File: src/rtl/membus_lsu.sv
// Membus load/store initiator: turns RV64 core loads/stores into lane-aligned
// 64-bit bus transactions and returns sign/zero-extended load data.
module membus_lsu #(
    parameter int XLEN              = 64,
    parameter int MEMBUS_DATA_WIDTH = 64
) (
    input  logic                           clk,
    input  logic                           rst,
    input  logic                           req_valid,
    input  logic                           req_wen,
    input  logic [2:0]                     req_funct3,
    input  logic [XLEN-1:0]                req_addr,
    input  logic [XLEN-1:0]                req_wdata,
    output logic                           busy,
    output logic                           done,
    output logic [XLEN-1:0]                rdata,
    output logic                           err,
    output logic                           membus_valid,
    input  logic                           membus_ready,
    output logic [XLEN-1:0]                membus_addr,
    output logic                           membus_wen,
    output logic [MEMBUS_DATA_WIDTH-1:0]   membus_wdata,
    output logic [MEMBUS_DATA_WIDTH/8-1:0] membus_wmask,
    input  logic                           membus_rvalid,
    input  logic [MEMBUS_DATA_WIDTH-1:0]   membus_rdata
);

    localparam int NB   = MEMBUS_DATA_WIDTH / 8;
    localparam int OFFW = $clog2(NB);

    typedef enum logic [1:0] {
        S_IDLE      = 2'd0,
        S_ISSUE     = 2'd1,
        S_WAIT_RESP = 2'd2
    } state_t;

    state_t                   r_state;
    logic                     r_valid;
    logic [XLEN-1:0]          r_addr;
    logic                     r_wen;
    logic [MEMBUS_DATA_WIDTH-1:0] r_wdata;
    logic [NB-1:0]            r_wmask;
    logic [2:0]               r_funct3;
    logic                     r_done;
    logic                     r_err;
    logic [XLEN-1:0]          r_rdata;

    logic [OFFW-1:0]              w_off;
    logic [NB-1:0]                w_size_mask;
    logic [NB-1:0]                w_wmask;
    logic [MEMBUS_DATA_WIDTH-1:0] w_wdata;
    logic                         w_misaligned;
    logic                         w_illegal;
    logic [MEMBUS_DATA_WIDTH-1:0] w_rshift;
    logic [XLEN-1:0]              w_load_ext;

    assign w_off = req_addr[OFFW-1:0];

    // Access size in bytes is 1 << funct3[1:0]; enable that many low lanes.
    genvar gi;
    generate
        for (gi = 0; gi < NB; gi++) begin : g_size_mask
            assign w_size_mask[gi] = (gi < (32'd1 << req_funct3[1:0]));
        end
    endgenerate

    assign w_wmask = req_wen ? (w_size_mask << w_off) : '0;
    assign w_wdata = req_wen ? (MEMBUS_DATA_WIDTH'(req_wdata) << {w_off, 3'b000}) : '0;

    always_comb begin
        w_misaligned = 1'b0;
        case (req_funct3[1:0])
            2'b01:   w_misaligned = w_off[0];
            2'b10:   w_misaligned = |w_off[1:0];
            2'b11:   w_misaligned = |w_off;
            default: w_misaligned = 1'b0;
        endcase
    end

    // Unsigned variants have no store counterpart.
    assign w_illegal = (req_funct3 == 3'b111) || (req_wen && req_funct3[2]);

    assign w_rshift = membus_rdata >> {r_addr[OFFW-1:0], 3'b000};

    always_comb begin
        w_load_ext = XLEN'(w_rshift);
        case (r_funct3)
            3'b000:  w_load_ext = {{(XLEN-8){w_rshift[7]}},   w_rshift[7:0]};
            3'b001:  w_load_ext = {{(XLEN-16){w_rshift[15]}}, w_rshift[15:0]};
            3'b010:  w_load_ext = {{(XLEN-32){w_rshift[31]}}, w_rshift[31:0]};
            3'b100:  w_load_ext = {{(XLEN-8){1'b0}},  w_rshift[7:0]};
            3'b101:  w_load_ext = {{(XLEN-16){1'b0}}, w_rshift[15:0]};
            3'b110:  w_load_ext = {{(XLEN-32){1'b0}}, w_rshift[31:0]};
            default: w_load_ext = XLEN'(w_rshift);
        endcase
    end

    always_ff @(posedge clk or negedge rst) begin
        if (!rst) begin
            r_state  <= S_IDLE;
            r_valid  <= 1'b0;
            r_addr   <= '0;
            r_wen    <= 1'b0;
            r_wdata  <= '0;
            r_wmask  <= '0;
            r_funct3 <= 3'b000;
            r_done   <= 1'b0;
            r_err    <= 1'b0;
            r_rdata  <= '0;
        end else begin
            r_done <= 1'b0;
            r_err  <= 1'b0;
            case (r_state)
                S_IDLE: begin
                    // The cycle showing done/err is the core's retire slot: no new accept.
                    if (req_valid && !r_done && !r_err) begin
                        if (w_misaligned || w_illegal) begin
                            r_err <= 1'b1;
                        end else begin
                            r_addr   <= req_addr;
                            r_wen    <= req_wen;
                            r_funct3 <= req_funct3;
                            r_wdata  <= w_wdata;
                            r_wmask  <= w_wmask;
                            r_valid  <= 1'b1;
                            r_state  <= S_ISSUE;
                        end
                    end
                end
                S_ISSUE: begin
                    if (membus_ready) begin
                        r_valid <= 1'b0;
                        r_state <= S_WAIT_RESP;
                    end
                end
                S_WAIT_RESP: begin
                    if (membus_rvalid) begin
                        if (!r_wen) begin
                            r_rdata <= w_load_ext;
                        end
                        r_done  <= 1'b1;
                        r_state <= S_IDLE;
                    end
                end
                default: begin
                    r_valid <= 1'b0;
                    r_state <= S_IDLE;
                end
            endcase
        end
    end

    assign busy         = req_valid && !(r_done || r_err);
    assign done         = r_done;
    assign err          = r_err;
    assign rdata        = r_rdata;
    assign membus_valid = r_valid;
    assign membus_addr  = r_addr;
    assign membus_wen   = r_wen;
    assign membus_wdata = r_wdata;
    assign membus_wmask = r_wmask;

endmodule

File: config.mk
export PLATFORM = ihp-sg13g2
export DESIGN_NAME = membus_lsu
export DESIGN_NICKNAME = d
export VERILOG_FILES = /design/src/rtl/membus_lsu.sv
export SDC_FILE = /design/constraint.sdc
export NUM_CORES = 1
export LEC_CHECK = 0
export BUFFER_PORTS_ARGS = -buffer_cell sg13g2_buf_2
export CORE_ASPECT_RATIO = 0.9
export CORE_UTILIZATION = 53
export CTS_CLUSTER_DIAMETER = 200
export DETAILED_ROUTE_END_ITERATION = 10
export HOLD_SLACK_MARGIN = 0.03
export PLACE_DENSITY = 0.82
export SLEW_MARGIN = 20
export SYNTH_ARGS = -nofsm -noshare
export SYNTH_HDL_FRONTEND = slang
export SYNTH_SLANG_ARGS = --single-unit
File: constraint.sdc
create_clock -name clk -period 1.8 [get_ports clk]
set_clock_uncertainty 0.15 [all_clocks]
set_input_delay 0.18 -clock clk [delete_from_list [all_inputs] [get_ports clk]]
set_output_delay 0.18 -clock clk [all_outputs]
set_load 0.05 [all_outputs]
=== Word level (Yosys, flattened, before mapping) ===
Cells that the tools add are included.

* Order comparisons: 8
* Eq/ne operators: 15
* Shifts and indexed selects: 4
* Muxes and demuxes: 18
* Bitwise gates (word level): 3
* Reduce and logical (&&, ||, !) cells: 18

{| class="wikitable"
|+ Operators by type and width
! operator !! number
|-
| $pmux W64 S6 || 1
|-
| $lt A3 B32 Y1 const A || 4
|-
| $lt A1 B32 Y1 const A || 2
|-
| $lt A2 B32 Y1 const A || 2
|-
| $mux W64 || 1
|-
| $shl A64 B6 Y64 || 1
|-
| $shr A64 B6 Y64 || 1
|-
| $shl A1 B2 Y32 const A || 1
|-
| $eq A3 B3 Y1 const B || 4
|-
| $mux W1 || 8
|-
| $mux W2 || 4
|-
| $mux W8 || 1
|-
| $ne A2 B2 Y1 const B || 4
|-
| $reduce_and A4 Y1 || 2
|-
| $shl A8 B3 Y8 || 1
|-
| $eq A2 B2 Y1 const B || 3
|-
| $pmux W1 S3 || 2
|-
| $pmux W2 S3 || 1
|-
| $reduce_and A3 Y1 || 2
|-
| $eq A2 B1 Y1 const B || 2
|-
| $logic_and A1 B1 Y1 || 4
|-
| $eq A3 B1 Y1 const B || 1
|-
| $eq A3 B2 Y1 const B || 1
|-
| $logic_not A1 Y1 || 3
|-
| other kinds (6) || 10
|}

* Register bits: 209
* Input bits: 201
* Output and inout bits: 205
* Word-level logic and storage cells: 76

=== Logic depth before layout (Yosys ltp) ===
Gate-level depths: netlist of the first run.

* Depth after elaboration: 6
* Depth in mapped cells: 9
* Depth with buffers taken out: 5

=== Worst setup path after synthesis of the first run ===
No wires, ideal clock.

* Kind: register to register
* From: register r_addr[1], in the netlist membus_addr[1]
* To: register r_rdata[43], in the netlist rdata[43]
* Library setup time: 0.128 ns
* Data arrival time: 1.242 ns
* Required time: 1.522 ns
* Path slack: 0.280 ns
* Cell stages (with the launch flop): 9
* Path buffers: 3
* Clock period less this slack: 1.520 ns
* Path through: dfrbpq_1 -> buf_8 -> mux2_1 -> mux4_1 -> and2_2 -> a21oi_2 -> buf_8 -> buf_8 -> a22oi_1

* Longest elaborated chain between the ends: 2

{| class="wikitable"
|+ RTL lines
! what !! RTL line !! source
|-
| from (decl) || 39 || <nowiki>logic [XLEN-1:0] r_addr;</nowiki>
|-
| from (signal assigned) || 120 || <nowiki>r_addr <= req_addr;</nowiki>
|-
| $shr A64 B6 Y64 || 83 || <nowiki>assign w_rshift = membus_rdata >> {r_addr[OFFW-1:0], 3'b000};</nowiki>
|-
| $pmux W64 S6 || 87 || <nowiki>case (r_funct3)</nowiki>
|-
| to (signal assigned) || 139 || <nowiki>r_rdata <= w_load_ext;</nowiki>
|-
| to (decl) || 46 || <nowiki>logic [XLEN-1:0] r_rdata;</nowiki>
|}

Every way passes these cells.
A chain may end at the register's enable or synchronous reset.

=== Worst setup path after layout of the first run ===
* From: input membus_rdata[63]
* To: register r_rdata[54], in the netlist rdata[54]

* Longest elaborated chain between the ends: 2

{| class="wikitable"
|+ RTL lines
! what !! RTL line !! source
|-
| from (decl) || 25 || <nowiki>input logic [MEMBUS_DATA_WIDTH-1:0] membus_rdata</nowiki>
|-
| $shr A64 B6 Y64 || 83 ||
|-
| $pmux W64 S6 || 87 ||
|}

Every way passes these cells.

==> out/metrics.cfg, run 1 <==
[run_status]
status = completed

[drt]
wl_um = 65000
vias = 11800
ant_nets = 0
viasPerCell = 6.83
drc = 0
firstDrtPassIters = 5
drtIter0Drc = 1000
wl_per_cell_um = 37.7

[sta]
finalHoldViolCount = 0
rsz0062_at_grt = no
slew_viol_final = 0
hold_slack_ps = 47.0
drv_fanout = 0
finalCritPeriodShare_pct = 97.0
setup_violations = 0
relSlewSlack_pct = 78.2
fmax_mhz = 572
tns_ps = 0
worst-slew-pin-transition_ps = 546
fin_crit_ps = 1750

[die]
core_um2 = 40000
initial_core_util_pct = 53.6
well_tap_count = 0
die_h_um = 226
io_pins = 406
die_x_um = 247
rows = 50
die-area_um2 = 55800

[pwr]
power_frac_seq_pct = 41.7
powerDensity_nw_per_um2 = 816
power_frac_comb_pct = 41.3
p_sw_share_pct = 36.3
pwr-share-clk_pct = 17.0
p_sw_mw = 8.39
ir_drop_mv = 11.4
p_int_mw = 14.7
cellLeakagePower_nw = 984
total_power_mw = 23.1

[yosys]
ys_seq_area_share_pct = 47.8
synth_warnings = 1
ys_types = 32
synth_cells = 1106
synth-simple-area-share_pct = 7.26
synth.mux.area_fraction_pct = 22.7
post-synth-top-area-fraction_pct = 47.8
synth_top_cell_by_area = dfrbpq_1
syn_area_per_cell_um2 = 19.4
synth_compound_area_share_pct = 13.8
synth_area_um2 = 21400
synth_xor_area_share_pct = 0
dominantRegCellSynth = dfrbpq_1
yosys-top-cells-area = dfrbpq_1, mux2_1, mux4_1
synth_comb_area_leader = multiplexers
synth_fp_nets = 1307
ys_ff_latch = 209

[cells_and_area]
layout_commonest_cell = buf_2
drive_above_1_share_pct = 28.7
syn_to_final_growth_pct = 32.2
nNetsFinal = 1923
final_cells = 1723
diodes = 0
final_cell_mix = buf_2, dfrbpq_1, mux2_1
num-fill-cells = 1689

[critical_path]
cpPeakStageDelay_ps = 370
path_class = in -> reg
reg2reg_depth = 7
cp.depth = 9
cp_slowest_cell = dlygate4sd3_1
worst-path-buf-inv = 4
r2r_setup_slack_ps = 70
arrival_ps = 1760
crit_top_cell = buf_2
worst-path-max-fanout = 8
critical_path.top_delay_family = buffers and inverters
start_kind = primary input
cp.required_ps = 1810
worstPathCellList = dlygate4sd3_1, buf_2, mux2_1, mux4_1, and2_2, a21oi_2, buf_8, buf_2, a22oi_1
worst_setup_path_end_kind = register

[grt]
grt_max_degree = 9
antenna_found_initial = 0
grt_overflow_total = 0
grt_pass1_vias = 11700
grt_pass1_wl_um = 93800
grt_usage_pct = 14.7

[job]
maxCapViolCount = 0

[place]
gp_congestion = 0.615
io_buffers = 405
dp.cells = 1601
dp_hpwl_um = 49500

[clock_tree]
root_buffer = buf_8
cts.sinks = 209
clkLatencyLatePin_ps = 300
cts_tree = done
numCtsBuffers = 32
ctsHtreeMaxLevel = 2
clockBufferDepth = 3
path_clk_slew_ps = 30

[hold_path]
hold_path_class = in -> reg
worstHoldPathCells = 3

==> state kept, by name, summed over array words and instances (netlist names) <==
name          count
membus_wen        1
r_state           2
err               1
membus_wdata     64
r_funct3          3
membus_valid      1
membus_addr      64
membus_wmask      8
done              1
rdata            64
==> area by class of cell <==
| cell class | instances | area, um^2 | share of cell area, % |
|---|---|---|---|
| clock buffer | 34 | 1430 | 5.06 |
| clock inverter | 1 | 5.44 | 0.0192 |
| inverter | 106 | 579 | 2.04 |
| multi-input combinational | 682 | 9370 | 33.1 |
| sequential | 209 | 10200 | 36.1 |
| timing repair buffer | 691 | 6710 | 23.7 |
==> repair_timing <==
action                                  4_1_cts  5_1_grt
hold buffers                                 86        0
endpoints found under the setup margin        0       21
endpoints found under the hold margin       100        0
gates resized for setup                       0        4
setup buffers                                 0        1
==> final timing paths <==
check                            startpoint                to
min in group asynchronous               rst  membus_wdata[38]
setup / recovery           membus_rdata[63]         rdata[54]
hold reg to reg            membus_wdata[39]  membus_wdata[39]
hold / removal             membus_rdata[59]         rdata[59]
setup reg to reg             membus_addr[1]         rdata[54]
max in group asynchronous               rst         rdata[59]
==> cells in the mapped netlist (2+ instances only) <==
| library cell | count |
|---|---|
| dfrbpq_1 | 209 |
| mux2_1 | 184 |
| o21ai_1 | 108 |
| inv_1 | 105 |
| a22oi_1 | 89 |
| nand2_1 | 60 |
| nand3_1 | 45 |
| buf_1 | 44 |
| a221oi_1 | 40 |
| mux4_1 | 40 |
| buf_2 | 30 |
| a21oi_1 | 27 |
| buf_4 | 19 |
| nor2b_1 | 19 |
| buf_8 | 16 |
| and2_1 | 14 |
| a21o_1 | 13 |
| nor3_1 | 13 |
| nor2_1 | 8 |
| nand2b_1 | 4 |
| or2_1 | 4 |
| nand4_1 | 3 |
| and3_1 | 2 |
| nor2_2 | 2 |
==> tightest hold or removal path: stages <==
cell      delay (ps)
buf_2            100
a221oi_1          90
a22oi_1           60
==> per-stage QoR <==
step	instance area, um^2	worst slack [ps]	util (%)
final	28300	53.2	70.8
after detailed placement	25500	143	63.7
after CTS	28300	85.5	70.8
after floorplan	21400	280	-
after global placement	25500	184	63.7
after global routing	28300	5.07	70.8
==> power by group through the flow <==
stage | clock (mW) | combinational [mW] | sequential [mW]
final | 3.93 | 9.56 | 9.65
after CTS | 3.91 | 9.38 | 9.58
after floorplan | 0 | 3.56 | 12.4
after detailed placement | 0 | 9.19 | 9.60
after global routing | 4.09 | 9.95 | 9.75
after global placement | 0 | 9.01 | 9.54
==> kinds of logic after synthesis <==
family                 count (synthesis)
AO/OA/AOI/OAI                        278
multiplexers                         224
buffers and inverters                215
flip-flops                           209
AND/OR/NAND/NOR                      180
==> layer usage <==
metal	global-route usage [%]	vias to the layer above	wire (um)
Metal1	-	5461	-
Metal2	36.7	5687	32400
Metal3	22.5	607	28400
Metal4	1.36	14	4110
Metal5	0	-	59
No activity file was read; power rests on OpenSTA's default activity.
==> inputs of run 2 (changes only) <==
--- a/config.mk
+++ b/config.mk
@@ -6,12 +6,12 @@
 export NUM_CORES = 1
 export LEC_CHECK = 0
 export BUFFER_PORTS_ARGS = -buffer_cell sg13g2_buf_2
-export CORE_ASPECT_RATIO = 0.9
-export CORE_UTILIZATION = 53
+export CORE_UTILIZATION = 54
 export CTS_CLUSTER_DIAMETER = 200
 export DETAILED_ROUTE_END_ITERATION = 10
 export HOLD_SLACK_MARGIN = 0.03
-export PLACE_DENSITY = 0.82
+export PLACE_DENSITY = 0.83
+export SETUP_SLACK_MARGIN = 0.15
 export SLEW_MARGIN = 20
 export SYNTH_ARGS = -nofsm -noshare
 export SYNTH_HDL_FRONTEND = slang
==> constraint.sdc (replaced) <==
create_clock -name clk -period 2.15 [get_ports clk]
set_clock_uncertainty 0.15 [all_clocks]
set_input_delay 0.215 -clock clk [delete_from_list [all_inputs] [get_ports clk]]
set_output_delay 0.215 -clock clk [all_outputs]
set_load 0.05 [all_outputs]
==> out/metrics.cfg, run 2 (synthesis results as in run 1) <==
[hold_path]
min_to = membus_wmask[5]  ; was rdata[59]
worstHoldPathCells = 4  ; was 3
hold_path_class = in -> reg  ; unchanged
hold_start = req_addr[1]  ; was membus_rdata[59]

[cells_and_area]
final_cells = 1704  ; was 1,723
nNetsFinal = 1904  ; was 1,923
diodes = 0  ; unchanged
num-fill-cells = 1587  ; was 1,689
final_cell_mix = buf_2, dfrbpq_1, mux2_1  ; unchanged
drive_above_1_share_pct = 27.6  ; was 28.7%
seqCellArea_um2 = 10200  ; unchanged
syn_to_final_growth_pct = 30.7  ; was 32.2%
layout_commonest_cell = buf_2  ; unchanged
multi_input_area_um2 = 9370  ; unchanged

[grt]
grt_usage_pct = 14.8  ; was 14.7%
grt_max_degree = 9  ; unchanged
grt_pass1_wl_um = 92000  ; was 93,800 um
grt_overflow_total = 0  ; unchanged
antenna_found_initial = 0  ; unchanged
grt_pass1_vias = 11400  ; was 11,700

[clock_tree]
path_clk_slew_ps = 30  ; about the same
clockBufferDepth = 3  ; unchanged
cts_tree = done  ; unchanged
root_buffer = buf_8  ; unchanged
clkLatencyLatePin_ps = 310  ; was 300 ps
ctsHtreeMaxLevel = 2  ; unchanged
cts.sinks = 209  ; unchanged
numCtsBuffers = 32  ; unchanged

[sta]
setup_violations = 0  ; unchanged
setup_slack_ps = 199  ; was 53.2 ps
relSlewSlack_pct = 82.3  ; was 78.2%
drv_fanout = 0  ; unchanged
finalCritPeriodShare_pct = 90.7
tns_ps = 0  ; unchanged
slew_viol_final = 0  ; unchanged
fmax_mhz = 513
rsz0062_at_grt = no  ; unchanged
worst-slew-pin-transition_ps = 443  ; was 546 ps
fin_crit_ps = 1950
finalHoldViolCount = 0  ; unchanged

[die]
io_pins = 406  ; unchanged
rows = 52  ; was 50
well_tap_count = 0  ; unchanged
die_h_um = 234  ; was 226 um
initial_core_util_pct = 54.9  ; was 53.6%
core_um2 = 39100  ; was 40,000 um^2
die-area_um2 = 54900  ; was 55,800 um^2
die_x_um = 234  ; was 247 um

[critical_path]
worst_setup_path_end_kind = register  ; unchanged
worstReg2RegEnd = rdata[42]  ; was rdata[54]
arrival_ps = 1970  ; was 1760 ps
crit_start = req_funct3[1]  ; was membus_rdata[63]
start_kind = primary input  ; unchanged
worstPathCellList = dlygate4sd3_1, buf_2, buf_1, o21ai_1, and4_2, buf_2, buf_1, mux2_1  ; was dlygate4sd3_1, buf_2, mux2_1, mux4_1, and2_2, a21oi_2, buf_8, buf_2, a22oi_1
reg2reg_depth = 8  ; was 7
path_class = in -> reg  ; unchanged
crit-reg2reg-launch = membus_addr[1]  ; unchanged
worst-path-max-fanout = 8  ; unchanged
r2r_setup_slack_ps = 310  ; was 70 ps
cpPeakStageDelay_ps = 380  ; was 370 ps
cp_slowest_cell = dlygate4sd3_1  ; unchanged
cp.required_ps = 2170  ; was 1810 ps

[drt]
wl_per_cell_um = 37.7  ; about the same
drc = 0  ; unchanged
firstDrtPassIters = 5  ; unchanged
viasPerCell = 6.89  ; was 6.83
vias = 11700  ; was 11,800
drtIter0Drc = 982  ; was 1,000
ant_nets = 0  ; unchanged
wl_um = 64200  ; was 65,000 um

[place]
io_buffers = 405  ; unchanged
gp_congestion = 0.620  ; was 0.615
place_ws_ps = 265  ; was 143 ps
dp.cells = 1590  ; was 1,601
dp_hpwl_um = 49000  ; was 49,500 um

[pwr]
ir_drop_mv = 10.3  ; was 11.4 mV
powerDensity_nw_per_um2 = 686  ; was 816 nW/um^2
cellLeakagePower_nw = 946  ; was 984 nW
total_power_mw = 19.2  ; was 23.1 mW

[run_status]
status = completed  ; unchanged

[job]
maxCapViolCount = 0  ; unchanged

## run 2: changes by cell type in the layout (fill, tap and decap cells not counted)
cell	change
buf_8	-4
dlygate4sd3_1	-9
buf_1	+14
buf_4	-1
buf_2	-19
## run 2: worst max path at each step
stage                            end  slack (ps)  cells past startpoint
global route        membus_wdata[51]         120                     10
detailed placement         rdata[42]         270                      8
global placement    membus_wdata[20]         370                      7
floorplan                  rdata[43]         630                      8
CTS                   membus_addr[1]         200                      5
finish               membus_addr[40]         200                      8
## run 2: layout make-up
class	count	area share, %
clock buffer	34	5.12
sequential	209	36.5
clock inverter	1	0.0194
timing repair buffer	672	22.8
multi-input combinational	682	33.5
inverter	106	2.07
## run 2: routing by layer
layer,vias to the layer above,wire length (um),GRT usage [%]
Metal3,612,26900,21.6
Metal2,5683,32600,38.2
Metal1,5427,-,-
Metal5,-,195,0.0761
Metal4,19,4430,1.27
## run 2: what timing repair did
item                                   4_1_cts  5_1_grt
setup endpoints to repair                    0       27
endpoints found under the hold margin       86        0
hold buffers                                77        0
setup buffers                                0        2
resized for setup                            0        4
## run 2: report_power, final
part,switching (mW),internal [mW]
Combinational,5.07,2.75
Clock,1.16,2.12
Sequential,0.738,7.39
Total,6.96,12.3
## run 2: stage by stage
stage	hold slack [ps]	instance area, um^2	util, %
2_1_floorplan	147	21400	-
3_3_place_gp	122	25300	64.7
3_5_place_dp	127	25300	64.7
4_1_cts	32.5	28000	71.7
5_1_grt	57.4	28000	71.7
6_report	46.9	28000	71.7
## run 2: worst max-delay path: cells and delay by family
family	cells	cell delay, ps
buffers and inverters	5	1030
AND/OR/NAND/NOR	1	280
multiplexers	1	240
AO/OA/AOI/OAI	1	210
==> inputs of run 3 (changes only) <==
--- a/config.mk
+++ b/config.mk
@@ -5,12 +5,13 @@
 export SDC_FILE = /design/constraint.sdc
 export NUM_CORES = 1
 export LEC_CHECK = 0
+export ABC_AREA = 1
 export BUFFER_PORTS_ARGS = -buffer_cell sg13g2_buf_2
 export CORE_UTILIZATION = 54
 export CTS_CLUSTER_DIAMETER = 200
 export DETAILED_ROUTE_END_ITERATION = 10
 export HOLD_SLACK_MARGIN = 0.03
-export PLACE_DENSITY = 0.83
+export PLACE_DENSITY = 0.82
 export SETUP_SLACK_MARGIN = 0.15
 export SLEW_MARGIN = 20
 export SYNTH_ARGS = -nofsm -noshare
==> out/metrics.cfg, run 3 <==
[run_status]
status = completed  ; unchanged

[sta]
fmax_mhz = 534  ; was 513 MHz
fin_crit_ps = 1870  ; was 1950 ps
worst-slew-pin-transition_ps = 271  ; was 443 ps
setup_slack_ps = 278  ; was 199 ps
drv_fanout = 0  ; unchanged
relSlewSlack_pct = 89.2  ; was 82.3%
tns_ps = 0  ; unchanged
setup_violations = 0  ; unchanged
finalCritPeriodShare_pct = 87.1  ; was 90.7%
slew_viol_final = 0  ; unchanged
rsz0062_at_grt = no  ; unchanged
finalHoldViolCount = 0  ; unchanged

[yosys]
synth.mux.area_fraction_pct = 6.97  ; was 22.7%
ys_seq_area_share_pct = 45.7  ; was 47.8%
post-synth-top-area-fraction_pct = 45.7  ; was 47.8%
ys_ff_latch = 209  ; unchanged
yosys.cell_count.top_type = dfrbpq_1  ; unchanged
synth_comb_area_leader = simple AND/OR/NAND/NOR gates  ; was multiplexers
synth_top_cell_by_area = dfrbpq_1  ; unchanged
ys_types = 30  ; was 32
synth-simple-area-share_pct = 21.6  ; was 7.26%
synth_fp_nets = 1635  ; was 1,307
syn_area_per_cell_um2 = 15.6  ; was 19.4 um^2
synth_cells = 1434  ; was 1,106
synth_xor_area_share_pct = 0  ; unchanged
dominantRegCellSynth = dfrbpq_1  ; unchanged
synth_compound_area_share_pct = 16.1  ; was 13.8%
synth_warnings = 1  ; unchanged
synth_area_um2 = 22400  ; was 21,400 um^2
synth.cells.most_frequent = dfrbpq_1, nand2_1, o21ai_1  ; was dfrbpq_1, mux2_1, o21ai_1
yosys-top-cells-area = dfrbpq_1, o21ai_1, mux2_1  ; was dfrbpq_1, mux2_1, mux4_1

[drt]
wl_per_cell_um = 30.2  ; was 37.7 um
viasPerCell = 6.15  ; was 6.89
ant_nets = 0  ; unchanged
drtIter0Drc = 955  ; was 982
firstDrtPassIters = 5  ; unchanged
drc = 0  ; unchanged
vias = 12600  ; was 11,700
wl_um = 61900  ; was 64,200 um

[cells_and_area]
final_cells = 2050  ; was 1,704
layout_commonest_cell = buf_2  ; unchanged
drive_above_1_share_pct = 26.3  ; was 27.6%
final_core_util_pct = 70.8  ; was 71.7%
nNetsFinal = 2250  ; was 1,904
num-fill-cells = 1895  ; was 1,587
syn_to_final_growth_pct = 28.6  ; was 30.7%
final_cell_mix = buf_2, dfrbpq_1, nand2_1  ; was buf_2, dfrbpq_1, mux2_1
diodes = 0  ; unchanged

[clock_tree]
numCtsBuffers = 32  ; unchanged
ctsHtreeMaxLevel = 2  ; unchanged
clockBufferDepth = 3  ; unchanged
cts.sinks = 209  ; unchanged
cts_resized = 0  ; unchanged
cts_tree = done  ; unchanged
root_buffer = buf_8  ; unchanged
clkLatencyLatePin_ps = 310  ; about the same
path_clk_slew_ps = 30  ; about the same

[critical_path]
worstPathCellList = dlygate4sd3_1, buf_2, nor2_2, nand3_1, nand2_1, nand2_2, nor2b_2, buf_2, inv_8, buf_1, buf_1, nor3_1, a21o_1  ; was dlygate4sd3_1, buf_2, buf_1, o21ai_1, and4_2, buf_2, buf_1, mux2_1
cp.required_ps = 2180  ; was 2170 ps
worstReg2RegEnd = rdata[62]  ; was rdata[42]
path_class = in -> reg  ; unchanged
cpPeakStageDelay_ps = 380  ; about the same
worst_setup_path_end_kind = register  ; unchanged
reg2reg_depth = 12  ; was 8
worst-path-max-fanout = 8  ; unchanged
cp_slowest_cell = dlygate4sd3_1  ; unchanged
start_kind = primary input  ; unchanged
arrival_ps = 1900  ; was 1970 ps
r2r_setup_slack_ps = 280  ; was 310 ps
crit-reg2reg-launch = membus_addr[0]  ; was membus_addr[1]

[grt]
grt_pass1_vias = 12400  ; was 11,400
antenna_found_initial = 0  ; unchanged
grt_overflow_total = 0  ; unchanged
grt_usage_pct = 13.8  ; was 14.8%
grt_max_degree = 9  ; unchanged
grt_pass1_wl_um = 91500  ; was 92,000 um

[die]
io_pins = 406  ; unchanged
die-area_um2 = 57000  ; was 54,900 um^2
well_tap_count = 0  ; unchanged
die_x_um = 239  ; was 234 um
initial_core_util_pct = 55.1  ; was 54.9%
die_h_um = 239  ; was 234 um
core_um2 = 40700  ; was 39,100 um^2
rows = 53  ; was 52

[pwr]
p_int_mw = 12.3  ; about the same
power_frac_seq_pct = 42.0  ; was 42.3%
ir_drop_mv = 13.3  ; was 10.3 mV
p_sw_mw = 7.33  ; was 6.96 mW
pwr-share-clk_pct = 16.6  ; was 17.0%
powerDensity_nw_per_um2 = 681  ; was 686 nW/um^2
power_frac_comb_pct = 41.4  ; was 40.7%
cellLeakagePower_nw = 965  ; was 946 nW
p_sw_share_pct = 37.3  ; was 36.2%

[hold_path]
hold_path_class = in -> reg  ; unchanged
worstHoldPathCells = 6  ; was 4
min_to = err  ; was membus_wmask[5]
hold_start = req_valid  ; was req_addr[1]

[place]
dp_hpwl_um = 50100  ; was 49,000 um
place_ws_ps = 318  ; was 265 ps
gp_congestion = 0.611  ; was 0.620
io_buffers = 405  ; unchanged
dp.cells = 1934  ; was 1,590

[job]
maxCapViolCount = 0  ; unchanged

[run 3: changes by cell type after synthesis, moves of 60 or more]
cell | before | now
a21oi_1 | 27 | 114
nor2_1 | 8 | 68
o21ai_1 | 108 | 194
nand2b_1 | 4 | 66
mux2_1 | 184 | 86
nand2_1 | 60 | 207
a22oi_1 | 89 | 14
[run 3: layout make-up]
class / count / area [um^2] / share of cell area (%)
multi-input cells: 1012 / 10000 / 34.7
inverters: 102 / 606 / 2.10
clock buffers: 34 / 1430 / 4.98
clock inverters: 1 / 5.44 / 0.0189
repair buffers: 692 / 6520 / 22.6
flip-flops and latches: 209 / 10200 / 35.5
[run 3: layer usage]
| layer | track usage [%] | up-vias | wire [um] | share of wire [%] |
|---|---|---|---|---|
| Metal3 | 20.8 | 488 | 26600 | 43 |
| Metal2 | 35.7 | 5915 | 32400 | 52 |
| Metal1 | - | 6209 | - | - |
| Metal4 | 0.244 | 4 | 2900 | 4.7 |
| Metal5 | 0 | - | 4 | 0.0065 |
[run 3: worst max path at each step]
stage,start,end,slack (ps),cells past startpoint
final,req_addr[1],membus_wmask[2],280,13
after global routing,membus_addr[0],rdata[6],160,10
after CTS,req_addr[1],membus_wdata[40],250,10
after detailed placement,membus_addr[0],rdata[21],320,11
after global placement,req_addr[0],membus_wdata[48],360,9
after floorplan,err,membus_addr[46],520,8
[run 3: critical path: cells and delay by family]
kind,cells,cell delay [ps]
AND/OR/NAND/NOR,6,570
AO/OA/AOI/OAI,1,90
buffers and inverters,6,1010
[run 3: cell families after synthesis]
group | after synthesis
buffers and inverters | 213
and+or+nand+nor | 554
DFF | 209
muxes | 86
AOI/OAI and AO/OA | 372
[run 3: stage by stage]
stage | hold WS, ps | power, mW | instance area (um^2)
3_5_place_dp | 132 | 16.2 | 26100
4_1_cts | 88.2 | 19.6 | 28800
2_1_floorplan | 142 | 13.9 | 22400
3_3_place_gp | 129 | 16.1 | 26100
6_report | 128 | 19.6 | 28800
5_1_grt | 127 | 20.4 | 28800
[run 3: power groups by stage]
stage                     Clock (mW)  Sequential (mW)  Combinational (mW)
after floorplan                    0             10.7                3.21
after CTS                       3.27             8.23                8.08
after global placement             0             8.22                7.83
after detailed placement           0             8.25                7.97
final                           3.26             8.24                8.12
after global routing            3.42             8.36                8.60
[run 3: repair_timing]
item / in CTS / in global routing
hold buffers: 78 / 0
hold endpoints to repair: 79 / 0
setup buffers: 0 / 3
endpoints found under the setup margin: 0 / 14
